===== src/rtl/npx_timer_pkg.sv =====
// Shared definitions for the NeoPixel timing counters: load-select names,
// default preset table and a preset range helper.
package npx_timer_pkg;

    typedef enum logic [2:0] {
        TIMER_35   = 3'd0,
        TIMER_30   = 3'd1,
        TIMER_18   = 3'd2,
        TIMER_40   = 3'd3,
        TIMER_2500 = 3'd4,
        TIMER_EXT  = 3'd7
    } timer_sel_t;

    localparam int unsigned DEFAULT_WIDTH   = 12;
    localparam int unsigned DEFAULT_PRESET0 = 35;    // 1-bit high time
    localparam int unsigned DEFAULT_PRESET1 = 30;    // 1-bit low time
    localparam int unsigned DEFAULT_PRESET2 = 18;    // 0-bit high time
    localparam int unsigned DEFAULT_PRESET3 = 40;    // 0-bit low time
    localparam int unsigned DEFAULT_PRESET4 = 2500;  // latch gap
    localparam int unsigned DEFAULT_PRESET5 = 0;
    localparam int unsigned DEFAULT_PRESET6 = 0;

    function automatic bit preset_fits(int unsigned value, int unsigned width);
        if (width >= 32) begin
            return 1'b1;
        end
        return (value >> width) == 0;
    endfunction

endpackage


===== src/rtl/count_down_to_zero_mux8to1.sv =====
// Generic 8:1 multiplexer used to pick the counter load value.
module mux8to1 #(
    parameter int unsigned WIDTH = 12
) (
    input  logic [WIDTH-1:0] i0,
    input  logic [WIDTH-1:0] i1,
    input  logic [WIDTH-1:0] i2,
    input  logic [WIDTH-1:0] i3,
    input  logic [WIDTH-1:0] i4,
    input  logic [WIDTH-1:0] i5,
    input  logic [WIDTH-1:0] i6,
    input  logic [WIDTH-1:0] i7,
    input  logic [2:0]       s,
    output logic [WIDTH-1:0] y
);

    // NOTE: a full case with a default assignment first keeps this purely
    // combinational; any path leaving y unassigned would infer a latch.
    always_comb begin
        y = i0;
        unique case (s)
            3'd0: y = i0;
            3'd1: y = i1;
            3'd2: y = i2;
            3'd3: y = i3;
            3'd4: y = i4;
            3'd5: y = i5;
            3'd6: y = i6;
            3'd7: y = i7;
            default: y = i0;
        endcase
    end

endmodule


===== src/rtl/count_down_to_zero.sv =====
// Loadable down-counter with preset mux and one-hot load strobe.
// Optional macro COUNT_DOWN_TO_ZERO_WRAP_EN: decrement at zero wraps to all-ones.
module count_down_to_zero
    import npx_timer_pkg::*;
#(
    parameter int unsigned WIDTH   = DEFAULT_WIDTH,
    parameter int unsigned PRESET0 = DEFAULT_PRESET0,
    parameter int unsigned PRESET1 = DEFAULT_PRESET1,
    parameter int unsigned PRESET2 = DEFAULT_PRESET2,
    parameter int unsigned PRESET3 = DEFAULT_PRESET3,
    parameter int unsigned PRESET4 = DEFAULT_PRESET4,
    parameter int unsigned PRESET5 = DEFAULT_PRESET5,
    parameter int unsigned PRESET6 = DEFAULT_PRESET6
) (
    input  logic             clock,
    input  logic             reset,
    input  logic             load,
    input  logic             en,
    input  logic [2:0]       sel,
    input  logic [WIDTH-1:0] d,
    output logic [WIDTH-1:0] q,
    output logic             done,
    output logic [7:0]       load_onehot
);

    localparam int unsigned PRESETS [7] = '{PRESET0, PRESET1, PRESET2, PRESET3,
                                            PRESET4, PRESET5, PRESET6};

    // A preset that cannot be represented would silently truncate on load.
    for (genvar i = 0; i < 7; i++) begin : g_preset_chk
        if (!preset_fits(PRESETS[i], WIDTH)) begin : g_bad
            $error("count_down_to_zero: preset %0d (%0d) exceeds WIDTH=%0d",
                   i, PRESETS[i], WIDTH);
        end
    end

    logic [WIDTH-1:0] w_mux_y;
    logic [WIDTH-1:0] r_q;
    logic             w_zero;

    mux8to1 #(.WIDTH(WIDTH)) u_load_mux (
        .i0 (WIDTH'(PRESET0)),
        .i1 (WIDTH'(PRESET1)),
        .i2 (WIDTH'(PRESET2)),
        .i3 (WIDTH'(PRESET3)),
        .i4 (WIDTH'(PRESET4)),
        .i5 (WIDTH'(PRESET5)),
        .i6 (WIDTH'(PRESET6)),
        .i7 (d),
        .s  (sel),
        .y  (w_mux_y)
    );

    assign w_zero = (r_q == '0);

    // NOTE: state updates use non-blocking assignments so every register
    // samples pre-edge values regardless of statement order.
    always_ff @(posedge clock) begin
        if (reset) begin
            r_q <= '0;
        end else if (load) begin
            r_q <= w_mux_y;
        end else if (en) begin
            if (!w_zero) begin
                r_q <= r_q - WIDTH'(1);
            end else begin
`ifdef COUNT_DOWN_TO_ZERO_WRAP_EN
                r_q <= '1;
`else
                r_q <= '0;
`endif
            end
        end
    end

    assign q           = r_q;
    assign done        = w_zero;
    assign load_onehot = load ? (8'b1 << sel) : 8'b0;

endmodule


===== config.mk =====
export PLATFORM = ihp-sg13g2
export DESIGN_NAME = count_down_to_zero
export DESIGN_NICKNAME = d
export VERILOG_FILES = /design/src/rtl/npx_timer_pkg.sv /design/src/rtl/count_down_to_zero_mux8to1.sv /design/src/rtl/count_down_to_zero.sv
export SDC_FILE = /design/constraint.sdc
export NUM_CORES = 1
export LEC_CHECK = 0
export ABC_CLOCK_PERIOD_IN_PS = 2000
export BUFFER_PORTS_ARGS = -buffer_cell sg13g2_buf_2
export CAP_MARGIN = 20
export CORE_MARGIN = 25
export CORE_UTILIZATION = 57
export CTS_BUF_LIST = sg13g2_buf_16
export CTS_CLUSTER_DIAMETER = 120
export DETAILED_ROUTE_END_ITERATION = 16
export PLACE_DENSITY_LB_ADDON = 0.1
export RECOVER_POWER = 25
export SYNTH_ARGS = -nofsm -noshare
export SYNTH_HDL_FRONTEND = slang
export SYNTH_HIERARCHICAL = 1
export SYNTH_SLANG_ARGS = --single-unit

===== constraint.sdc =====
create_clock -name clock -period 2 [get_ports clock]
set_clock_uncertainty 0.2 [all_clocks]
set_input_delay 0.3 -clock clock [delete_from_list [all_inputs] [get_ports clock]]
set_output_delay 0.3 -clock clock [all_outputs]
set_load 0.1 [all_outputs]

; ---- Yosys cells after proc, flatten, opt, wreduce, memory -nomap -nowiden
; Cells that the tools add are included.
[totals]
rom_bits = 0
latch_bits = 0
out_inout_bits = 21
inputBits = 19
mem_bits_rw = 0
word_cells = 19
reg_bits = 12
n_memories = 0
[op_classes]
n_bitwise = 0
n_mul = 0
addsub = 1
reduce_logical = 4
magnitude_cmp = 0
n_shift = 1
eq_ne = 7
div = 0
n_mux = 5
[op_table]
columns = cell, n
row1 = $pmux 12 s7, 1
row2 = $mux 12, 3
row3 = $eq 3x3->1 const B, 4
row4 = $logic_not 12->1, 1
row5 = $sub 12x1->12 const B, 1
row6 = $mux 8, 1
row7 = $shl 1x3->8 const A, 1
row8 = $eq 3x2->1 const B, 2
row9 = $eq 3x1->1 const B, 1
row10 = $logic_not 3->1, 1
row11 = $reduce_bool 2->1, 1
row12 = $reduce_or 2->1, 1

; ---- Logic depth before layout (Yosys ltp)
; Gate-level depths: netlist of the first run.
[logic_depth]
depth_word = 4
mapped_depth = 8
mapped_depth_nobuf = 7

; ---- Modules after synthesis
; The synthesis of the first run kept the hierarchy.
[modules_own_cells]
columns = mod, cells_each, area_per_inst_um2, n_inst, seq_area_each_um2
row1 = count_down_to_zero, 116, 1578.3, 1, 587.9
row2 = mux8to1, 87, 1487.4, 1, 0.0

; ---- Least setup slack after synthesis of the first run
; No wires, ideal clock.
[synth_timing]
kind = input port to output port
from = in load
to = out load_onehot[4]
required_time_ps = 1500
slack_ps = -157
cell_stages = 4
t_arrival_ps = 1657
n_path_buf = 2
path_cell_list = buf_1 > buf_1 > nand2_1 > nor3_1
[synth_via]
elab_chain_len = 1
[synth_lines]
columns = element, line
row1 = "start, declared", count_down_to_zero.sv:17  ; input logic load,
row2 = $mux 8, count_down_to_zero.sv:78  ; assign load_onehot = load ? (8'b1 << sel) : 8'b0;
row3 = "end, declared", count_down_to_zero.sv:23  ; output logic [7:0] load_onehot
; No other way between the ends.

; ---- Worst setup path in the final report of the first run
[layout_timing]
from = reg r_q[5], in the netlist q[5]
to = out done
[layout_via]
elab_chain_len = 1
[layout_lines]
columns = element, line
row1 = "start, declared", count_down_to_zero.sv:38  ; logic [WIDTH-1:0] r_q;
row2 = "start signal, assigned", count_down_to_zero.sv:62  ; r_q <= w_mux_y;
row3 = "start signal, assigned", count_down_to_zero.sv:65  ; r_q <= r_q - WIDTH'(1);
row4 = $logic_not 12->1, count_down_to_zero.sv:54  ; assign w_zero = (r_q == '0);
row5 = "end, declared", count_down_to_zero.sv:22  ; output logic done,
; No other way between the ends.

==> results.sh, run 1 <==
export IMPL_area_growth_pct=35.0
export IMPL_grt_pass1_vias=1750
export IMPL_cts_tree="built"
export IMPL_status="finished, final reports clean"
export IMPL_powerDensity_mw_per_mm2=255
export IMPL_finalWorstSetupSlack_ns=0.425
export IMPL_fp_dieW_um=123
export IMPL_tapCellCount=0
export IMPL_cts_num_sinks=12
export IMPL_numCtsBuffers=3
export IMPL_largest_register_ff_count=12
export IMPL_hold_violations=0
export IMPL_clkTransAtPathRegs_ns=0.02
export IMPL_synth_area_leaders="dfrbpq_1 (19%), mux4_1 (15%), mux2_1 (12%), a22oi_1 (6.0%), buf_16 (4.4%)"
export IMPL_dp_slack_ns=0.360
export IMPL_netlist_area_sq_mm=0.00307
export IMPL_cts_setup_buffers=0
export IMPL_arrival_ns=1.08
export IMPL_r2r_end="q[10]"
export IMPL_finalMaxSlewViolations=0
export IMPL_drt_iter0_markers=91
export IMPL_antenna_left=0
export IMPL_finalPower_w=0.00106
export IMPL_cts_repair_resized=0
export IMPL_max_freq_mhz=635
export IMPL_cts_root_buf="buf_16"
export IMPL_die_area_sq_mm=0.0152
export IMPL_wire_per_inst_um=19.4
export IMPL_overflow=0
export IMPL_r2r_setup_slack_ns=0.61
export IMPL_placed_area_sq_mm=0.00402
export IMPL_avgSynthCellArea_sq_um=15.1
export IMPL_die_h_um=123
export IMPL_critPathRequiredTime_ns=1.50
export IMPL_fin_util_pct=79.5
export IMPL_antenna_found_initial=0
export IMPL_fin_crit_ns=1.58
export IMPL_slew_limit_headroom_pct=82.9
export IMPL_ys_seq_area_share_pct=19.2
export IMPL_fin_tns_setup_ns=0
export IMPL_drive_gt1_share_pct=12.4
export IMPL_syn_inst=203
export IMPL_globalRouteTotalUtil_pct=5.94
export IMPL_fin_area_sq_mm=0.00414
export IMPL_ios=40
export IMPL_hpwl_mm=5.61
export IMPL_crit_start="q[5]"
export IMPL_ys_ff_latch=12
export IMPL_cp_max_fo=5
export IMPL_maxCapViolCount=0
export IMPL_critPathCaptureType="primary output"
export IMPL_hp_class="input pin to flip-flop"
export IMPL_placement_io_buffers=39
export IMPL_grt_setup_unrepaired="false"
export IMPL_synth_top_area_share_pct=19.2
export IMPL_setup_viol=0
export IMPL_cp_start_kind="flip-flop"
export IMPL_drv_fanout=0
export IMPL_ys_types=31
export IMPL_core_area_sq_mm=0.00521
export IMPL_cts_hold_buf=0
export IMPL_criticalPathCategory="flip-flop to primary output"
export IMPL_critPathCapture="done"
export IMPL_yosys_warnings=4
export IMPL_n_antenna_cell=0
export IMPL_period_share_pct=78.8
export IMPL_clockBufferDepth=2
export IMPL_rr_worst_depth=5
export IMPL_wl_mm=6.74
export IMPL_start_util_pct=58.9
export IMPL_peakVddDrop_mv=1.85
export IMPL_clock_latency_ns=0.12
export IMPL_viasPerCell=5.01
export IMPL_firstDrtPassIters=4
export IMPL_final_cell_mix="tielo (68), buf_2 (33), tiehi (28), buf_1 (26), mux2_1 (20)"
export IMPL_p_leak_nw=83.1
export IMPL_fin_nets=368
export IMPL_num_rows=19
export IMPL_final_common_cell="tielo"
export IMPL_reg2reg_from="q[0]"
export IMPL_htreeDepth=1
export IMPL_post_route_drc_count=0
export IMPL_grt_max_degree=9
export IMPL_yosys_area_top_type="dfrbpq_1"
export IMPL_grt_pass1_wl_mm=10.9
export IMPL_gp_congestion=0.469
export IMPL_num_vias=1740
export IMPL_worst_pin_slew_ns=0.429
==> cell usage after synthesis <==
cell type  count
inv_1          7
nor4_2         1
nand4_1        1
nand2b_1      10
or2_1          5
and2_1         4
nor3_1         7
nor2_1        11
dfrbpq_1      12
tielo          1
nor2_2         1
mux4_1        12
xor2_1         3
a21o_1         5
a21oi_1       14
tiehi          1
a22oi_1       17
nor4_1         2
buf_4          3
nor2b_1       13
buf_16         3
nand2_1       12
a221oi_1       4
o21ai_1        9
nand3b_1       3
nor2b_2        2
nand3_1       10
mux2_1        20
xnor2_1        3
buf_8          2
buf_1          5
==> power breakdown <==
| group | switching [W] | total, W | internal [W] |
|---|---|---|---|
| Clock | 0.0000690 | 0.000287 | 0.000218 |
| Combinational | 0.000245 | 0.000392 | 0.000147 |
| Sequential | 0.0000212 | 0.000378 | 0.000356 |
| Total | 0.000335 | 0.00106 | 0.000722 |
==> layer usage <==
layer   routed length, um  vias up  GRT usage (%)  share of wire [%]
Metal1                  -      969              -                  -
Metal2               3950      732           16.9                 59
Metal3               2670       39           7.97                 40
Metal4                127        0              0                1.9
Metal5                  0        -              0                  0
==> cell type report <==
class	count	area, sq um
Inverter	7	38.1
Clock buffer	3	136
Tie cell	96	697
Sequential cell	12	588
Multi-Input combinational cell	169	2180
Timing Repair Buffer	60	503
Fill cell	268	1070
==> cells by family (layout without fill, tap and decap cells) <==
group / count (synthesis) / after routing / share of synthesized area [%]
AND/OR/NAND/NOR: 82 / 82 / 24.1
AO/OA/AOI/OAI: 49 / 49 / 16.8
multiplexers: 32 / 32 / 26.8
buffers and inverters: 20 / 70 / 9.82
flip-flops: 12 / 12 / 19.2
XOR/XNOR: 6 / 6 / 2.84
other: 2 / 96 / 0.473
==> critical path, stage by stage, from the launching register on <==
cell and delay (ns):
dfrbpq_1 0.20, nor4_1 0.31, nand3_1 0.17, inv_1 0.06, buf_2 0.22
==> per-stage QoR <==
| stage | hold slack (ns) | instances |
|---|---|---|
| floorplan | 0.221 | 297 |
| global placement | 0.180 | 344 |
| detailed placement | 0.190 | 344 |
| CTS | 0.140 | 347 |
| global route | 0.145 | 347 |
| finish | 0.149 | 347 |
==> how the worst min path moves through the flow <==
stage	start	to	slack [ns]	depth (start not counted)
after CTS	reset	q[4]	0.14	2
after detailed placement	q[6]	q[6]	0.19	2
after global placement	q[7]	q[7]	0.18	2
after floorplan	en	q[0]	0.22	2
final	reset	q[4]	0.15	2
after global routing	reset	q[4]	0.14	2
Power figures use the tool's default switching activity.
==> run 2: changes to the inputs <==
Settings changed: ABC_AREA from default to 1, ABC_CLOCK_PERIOD_IN_PS 2000 to 1630.
Clock period 2 ns to 1.63 ns, I/O delays scaled along.
==> run 2 against run 1 <==
The run now ends with setup timing unresolved. Combinational power grew 48%. Largest power group unchanged. Power grew 35%. Non-clock buffer count grew 16. Via count grew 41%. Die area grew 3.3%.
==> results.sh, run 2 <==
export IMPL_fin_nets=493
export IMPL_status="complete, but fails checks"
export IMPL_metal3_length_mm=3.11
export IMPL_grt_max_degree=9
export IMPL_r2r_setup_slack_ns=0.03
export IMPL_yosys_area_top_type="nand2_1"
export IMPL_cp_max_fo=4
export IMPL_hold_depth=2
export IMPL_synth_xor_area_share_pct=1.35
export IMPL_violations="setup timing"
export IMPL_crit_start="q[1]"
export IMPL_yosys_warnings=4
export IMPL_htreeDepth=1
export IMPL_num_vias=2451
export IMPL_gp_congestion=0.479
export IMPL_ys_dominant_reg_cell="dfrbpq_1"
export IMPL_num_fill_cells=213
export IMPL_wl_metal4_mm=1.01
export IMPL_powerDensity_mw_per_mm2=305
export IMPL_cts_hold_buf=0
export IMPL_peakVddDrop_mv=8.63
export IMPL_synth_area_leaders="nand2_1 (26%), dfrbpq_1 (18%), nand3_1 (15%), nor2_1 (6.7%), a21oi_2 (4.5%)"
export IMPL_core_area_sq_mm=0.00538
export IMPL_wl_mm=9.19
export IMPL_area_growth_pct=44.2
export IMPL_pwr_share_clk_pct=25.6
export IMPL_placement_io_buffers=39
export IMPL_p_leak_nw=77.6
export IMPL_ys_seq_area_share_pct=18.2
export IMPL_clkTransAtPathRegs_ns=0.02
export IMPL_antenna_left=0
export IMPL_synthSimpleGateAreaFrac_pct=60.4
export IMPL_fp_dieW_um=125
export IMPL_slew_limit_headroom_pct=82.9
export IMPL_cts_root_buf="buf_16"
export IMPL_fin_tns_setup_ns=-0.0364
export IMPL_ys_ff_latch=12
export IMPL_overflow=0
export IMPL_synth_top_area_share_pct=25.6
export IMPL_viasPerCell=5.18
export IMPL_ios=40
export IMPL_netlist_area_sq_mm=0.00324
export IMPL_drive_gt1_share_pct=18.6
export IMPL_max_freq_mhz=600
export IMPL_cts_tree="built"
export IMPL_cp_start_kind="flip-flop"
export IMPL_min_from="reset"
export IMPL_fin_crit_ns=1.67
export IMPL_synth_comb_area_leader="simple AND/OR/NAND/NOR gates"
export IMPL_tapCellCount=0
export IMPL_grt_setup_unrepaired="true"
export IMPL_worst_pin_slew_ns=0.429
export IMPL_whs_ns=0.0771
export IMPL_synth_compound_area_share_pct=11.0
export IMPL_multi_input_comb_area_sq_mm=0.00242
export IMPL_synth_top_cells_by_count="nand2_1 (114), nand3_1 (54), nor2_1 (30)"
export IMPL_metal2Wirelength_mm=5.07
export IMPL_finalPower_w=0.00142
export IMPL_antenna_found_initial=0
export IMPL_avgSynthCellArea_sq_um=10.2
export IMPL_largest_register_ff_count=12
export IMPL_die_h_um=125
export IMPL_critPathRequiredTime_ns=1.19
export IMPL_final_common_cell="nand2_1"
export IMPL_power_switching_w=0.000530
export IMPL_ys_types=27
export IMPL_n_antenna_cell=0
export IMPL_wire_per_inst_um=19.4
export IMPL_globalRouteTotalUtil_pct=7.83
export IMPL_sw_frac_of_total_pct=37.2
export IMPL_final_cell_mix="nand2_1 (114), tielo (68), nand3_1 (54), buf_1 (39)"
export IMPL_critPathCaptureType="primary output"
export IMPL_clockBufferDepth=2
export IMPL_path_cells="nor2_2 -> nand4_1 -> nor3_2 -> nand4_1 -> nor3_2 -> buf_16"
export IMPL_setup_viol=1
export IMPL_reg2reg_from="q[1]"
export IMPL_fin_util_pct=86.8
export IMPL_drv_fanout=0
export IMPL_firstDrtPassIters=4
export IMPL_synth_mux_area_share_pct=0
export IMPL_min_to="q[9]"
export IMPL_grt_pass1_wl_mm=14.4
export IMPL_criticalPathCategory="flip-flop to primary output"
export IMPL_finalMaxSlewViolations=0
export IMPL_hpwl_mm=6.75
export IMPL_die_area_sq_mm=0.0157
export IMPL_num_rows=19
export IMPL_r2r_end="q[1]"
export IMPL_max_stage_delay_ns=0.21
export IMPL_internal_power_w=0.000893
export IMPL_regArea_sq_um=597
export IMPL_maxCapViolCount=0
export IMPL_share_comb_of_total_power_pct=40.8
export IMPL_rr_worst_depth=9
export IMPL_clock_latency_ns=0.12
export IMPL_arrival_ns=1.22
export IMPL_hold_violations=0
export IMPL_drt_iter0_markers=212
export IMPL_grt_pass1_vias=2256
export IMPL_post_route_drc_count=0
export IMPL_cts_num_sinks=12
export IMPL_seqPwrFrac_pct=33.6
export IMPL_numCtsBuffers=3
export IMPL_hp_class="input pin to flip-flop"
export IMPL_finalWorstSetupSlack_ns=-0.0364
export IMPL_start_util_pct=60.2
export IMPL_period_share_pct=102
export IMPL_yosysMostFrequentCell="nand2_1"
export IMPL_cpMaxStageDelayCell="nor3_2"
export IMPL_syn_inst=316
## run 2: cell types whose count changed after synthesis, sizes merged, moves of 5 or more
cell | before | now
nor2b | 15 | 3
nand2 | 12 | 124
a22oi | 17 | 11
a21o | 5 | 0
or2 | 5 | 0
nand2b | 10 | 3
nand3 | 10 | 54
nor3 | 7 | 12
nor2 | 12 | 37
o21ai | 9 | 3
mux2 | 20 | 0
inv | 7 | 14
mux4 | 12 | 0
## run 2: per-layer routing
layer   track usage, %  share of wire [%]
Metal5               0                  0
Metal4           0.414                 11
Metal3            9.57                 34
Metal2            23.1                 55
## run 2: cell families after synthesis
| logic type | count (synthesis) |
|---|---|
| AOI/OAI and AO/OA | 31 |
| and+or+nand+nor | 237 |
| DFF | 12 |
| other | 2 |
| xor gates and xnor gates | 3 |
| buffers and inverters | 31 |
## run 2: timing repair
item,CTS,global route
gates resized for setup,0,1
setup buffers,0,6
setup endpoints to repair,3,12
pin swaps,1,1
## run 2: worst max path at each step
stage                     cells after the start    to  slack (ns)
after CTS                                     6  done       -0.03
after global placement                        9  q[6]        0.14
after floorplan                               9  q[0]       -0.63
after detailed placement                      9  q[1]        0.07
final                                         6  done       -0.04
after global routing                          6  done       -0.07
## run 2: critical path: cells and delay by family (launching register included)
| family | cells | cell delay, ns |
|---|---|---|
| buf+inv | 1 | 0.15 |
| flops | 1 | 0.19 |
| simple gates | 5 | 0.76 |
## run 2: stage by stage
stage               area, sq um  worst slack (ns)  cells
global route               4670           -0.0744    473
finish                     4670           -0.0364    473
CTS                        4620           -0.0255    467
detailed placement         4480            0.0716    463
global placement           4480             0.137    463
floorplan                  3990            -0.627    410
## run 2: power by group through the flow
stage / Combinational (W) / Clock, W / Sequential [W]
2_1_floorplan: 0.000291 / 0 / 0.000592
3_3_place_gp: 0.000530 / 0 / 0.000476
4_1_cts: 0.000557 / 0.000365 / 0.000478
3_5_place_dp: 0.000545 / 0 / 0.000479
6_report: 0.000580 / 0.000364 / 0.000479
5_1_grt: 0.000628 / 0.000378 / 0.000481
## run 2: layout make-up
type                    instances  area share (%)
tie cells                      96            14.9
multi-input cells             271            51.9
clock inverters                 1           0.117
flip-flops and latches         12            12.8
clock buffers                   3            2.91
repair buffers                 76            15.5
inverters                      14            1.83
==> run 3: changes to the inputs <==
Settings changed: ABC_CLOCK_PERIOD_IN_PS 1630 to 1800.
Clock period 1.63 ns to 1.8 ns, I/O delays scaled along.
==> run 3 against run 2 <==
Via count down 6.2%. The run now ends clean. Critical path depth unchanged. Sequential cell count unchanged. Clock power down 9.6%. Largest cell class unchanged.
==> results.sh, run 3 (synthesis results as in run 2) <==
export IMPL_clock_latency_ns=0.12
export IMPL_finalMaxSlewViolations=0
export IMPL_final_cell_mix="nand2_1 (114), tielo (68), nand3_1 (54), buf_1 (39), buf_2 (32)"
export IMPL_fin_crit_ns=1.77
export IMPL_drive_gt1_share_pct=17.7
export IMPL_rr_worst_depth=9
export IMPL_htreeDepth=1
export IMPL_placement_io_buffers=39
export IMPL_grt_max_degree=9
export IMPL_post_route_drc_count=0
export IMPL_cts_setup_buffers=0
export IMPL_die_h_um=125
export IMPL_powerDensity_mw_per_mm2=277
export IMPL_final_common_cell="nand2_1"
export IMPL_drt_iter0_markers=136
export IMPL_die_area_sq_mm=0.0157
export IMPL_max_stage_delay_ns=0.21
export IMPL_crit_buf_inv=1
export IMPL_slew_limit_headroom_pct=82.4
export IMPL_start_util_pct=60.2
export IMPL_clkTransAtPathRegs_ns=0.02
export IMPL_hpwl_mm=6.60
export IMPL_num_fill_cells=237
export IMPL_wl_mm=8.29
export IMPL_gp_congestion=0.482
export IMPL_min_from="reset"
export IMPL_wire_per_inst_um=17.7
export IMPL_path_cells="nor2_2 -> nand4_1 -> nor3_2 -> nand4_1 -> nor3_2 -> buf_16"
export IMPL_worst_pin_slew_ns=0.440
export IMPL_critPathCaptureType="primary output"
export IMPL_hold_depth=2
export IMPL_tapCellCount=0
export IMPL_cp_top_family="simple AND/OR/NAND/NOR gates"
export IMPL_num_rows=19
export IMPL_cts_repair_resized=0
export IMPL_max_freq_mhz=563
export IMPL_numCtsBuffers=3
export IMPL_viasPerCell=4.90
export IMPL_reg2reg_from="q[0]"
export IMPL_antenna_left=0
export IMPL_worst_path_stages=6
export IMPL_clockBufferDepth=2
export IMPL_cts_root_buf="buf_16"
export IMPL_status="finished, final reports clean"
export IMPL_fin_util_pct=84.6
export IMPL_grt_pass1_wl_mm=13.6
export IMPL_antenna_found_initial=0
export IMPL_grt_pass1_vias=2246
export IMPL_n_antenna_cell=0
export IMPL_r2r_end="q[1]"
export IMPL_cpMaxStageDelayCell="dfrbpq_2"
export IMPL_fin_tns_setup_ns=0
export IMPL_hp_class="input pin to flip-flop"
export IMPL_criticalPathCategory="flip-flop to primary output"
export IMPL_maxCapViolCount=0
export IMPL_area_growth_pct=40.6
export IMPL_placed_area_sq_mm=0.00440
export IMPL_overflow=0
export IMPL_largest_register_ff_count=12
export IMPL_firstDrtPassIters=4
export IMPL_cts_hold_buf=0
export IMPL_min_to="q[9]"
export IMPL_drv_fanout=0
export IMPL_r2r_setup_slack_ns=0.05
export IMPL_cp_start_kind="flip-flop"
export IMPL_cts_tree="built"
export IMPL_critPathRequiredTime_ns=1.33
export IMPL_p_leak_nw=79.2
export IMPL_globalRouteTotalUtil_pct=7.36
export IMPL_fin_area_sq_mm=0.00455
export IMPL_peakVddDrop_mv=2.88
export IMPL_setup_viol=0
export IMPL_ios=40
export IMPL_period_share_pct=98.6
export IMPL_fp_dieW_um=125
export IMPL_num_vias=2300
export IMPL_hold_violations=0
export IMPL_core_area_sq_mm=0.00538
export IMPL_cp_max_fo=6
export IMPL_cts_num_sinks=12
export IMPL_arrival_ns=1.30
export IMPL_fin_nets=489
[run 3: cell types whose count changed in the layout (fill, tap and decap cells not counted), sizes merged]
| cell | delta |
|---|---|
| buf | -4 |
[run 3: how the worst max path moves through the flow]
| stage | startpoint | to | slack (ns) |
|---|---|---|---|
| floorplan | q[0] | q[0] | -0.46 |
| global placement | q[0] | q[6] | 0.20 |
| detailed placement | q[0] | q[1] | 0.12 |
| CTS | q[0] | done | 0.05 |
| global route | q[0] | done | -0.04 |
| finish | q[0] | done | 0.03 |
[run 3: metrics by stage]
| step | instances | hold WS, ns | total power, W | setup slack, ns |
|---|---|---|---|---|
| global route | 469 | 0.104 | 0.00132 | -0.0420 |
| global placement | 462 | 0.177 | 0.000904 | 0.203 |
| detailed placement | 462 | 0.185 | 0.000916 | 0.123 |
| floorplan | 410 | 0.120 | 0.000800 | -0.457 |
| CTS | 466 | 0.0961 | 0.00125 | 0.0535 |
| finish | 469 | 0.0981 | 0.00126 | 0.0252 |
[run 3: cell type report]
cell class / count / area, sq um / share of cell area, %
timing repair buffer: 72 / 619 / 13.6
tie: 96 / 697 / 15.3
sequential: 12 / 597 / 13.1
clock inverter: 1 / 5.44 / 0.120
clock buffer: 3 / 136 / 2.99
inverter: 14 / 85.3 / 1.87
multi-input combinational: 271 / 2410 / 53.0
[run 3: power breakdown]
part           total, W  internal (W)  switching [W]
Combinational  0.000498      0.000148       0.000350
Clock          0.000329      0.000244      0.0000848
Sequential     0.000434      0.000406      0.0000276
[run 3: metal layers]
| layer | global-route usage (%) | share of wire [%] | routed length [um] |
|---|---|---|---|
| Metal2 | 21.1 | 58 | 4840 |
| Metal3 | 9.52 | 35 | 2870 |
| Metal4 | 0.325 | 6.6 | 549 |
| Metal5 | 0 | 0.31 | 26 |
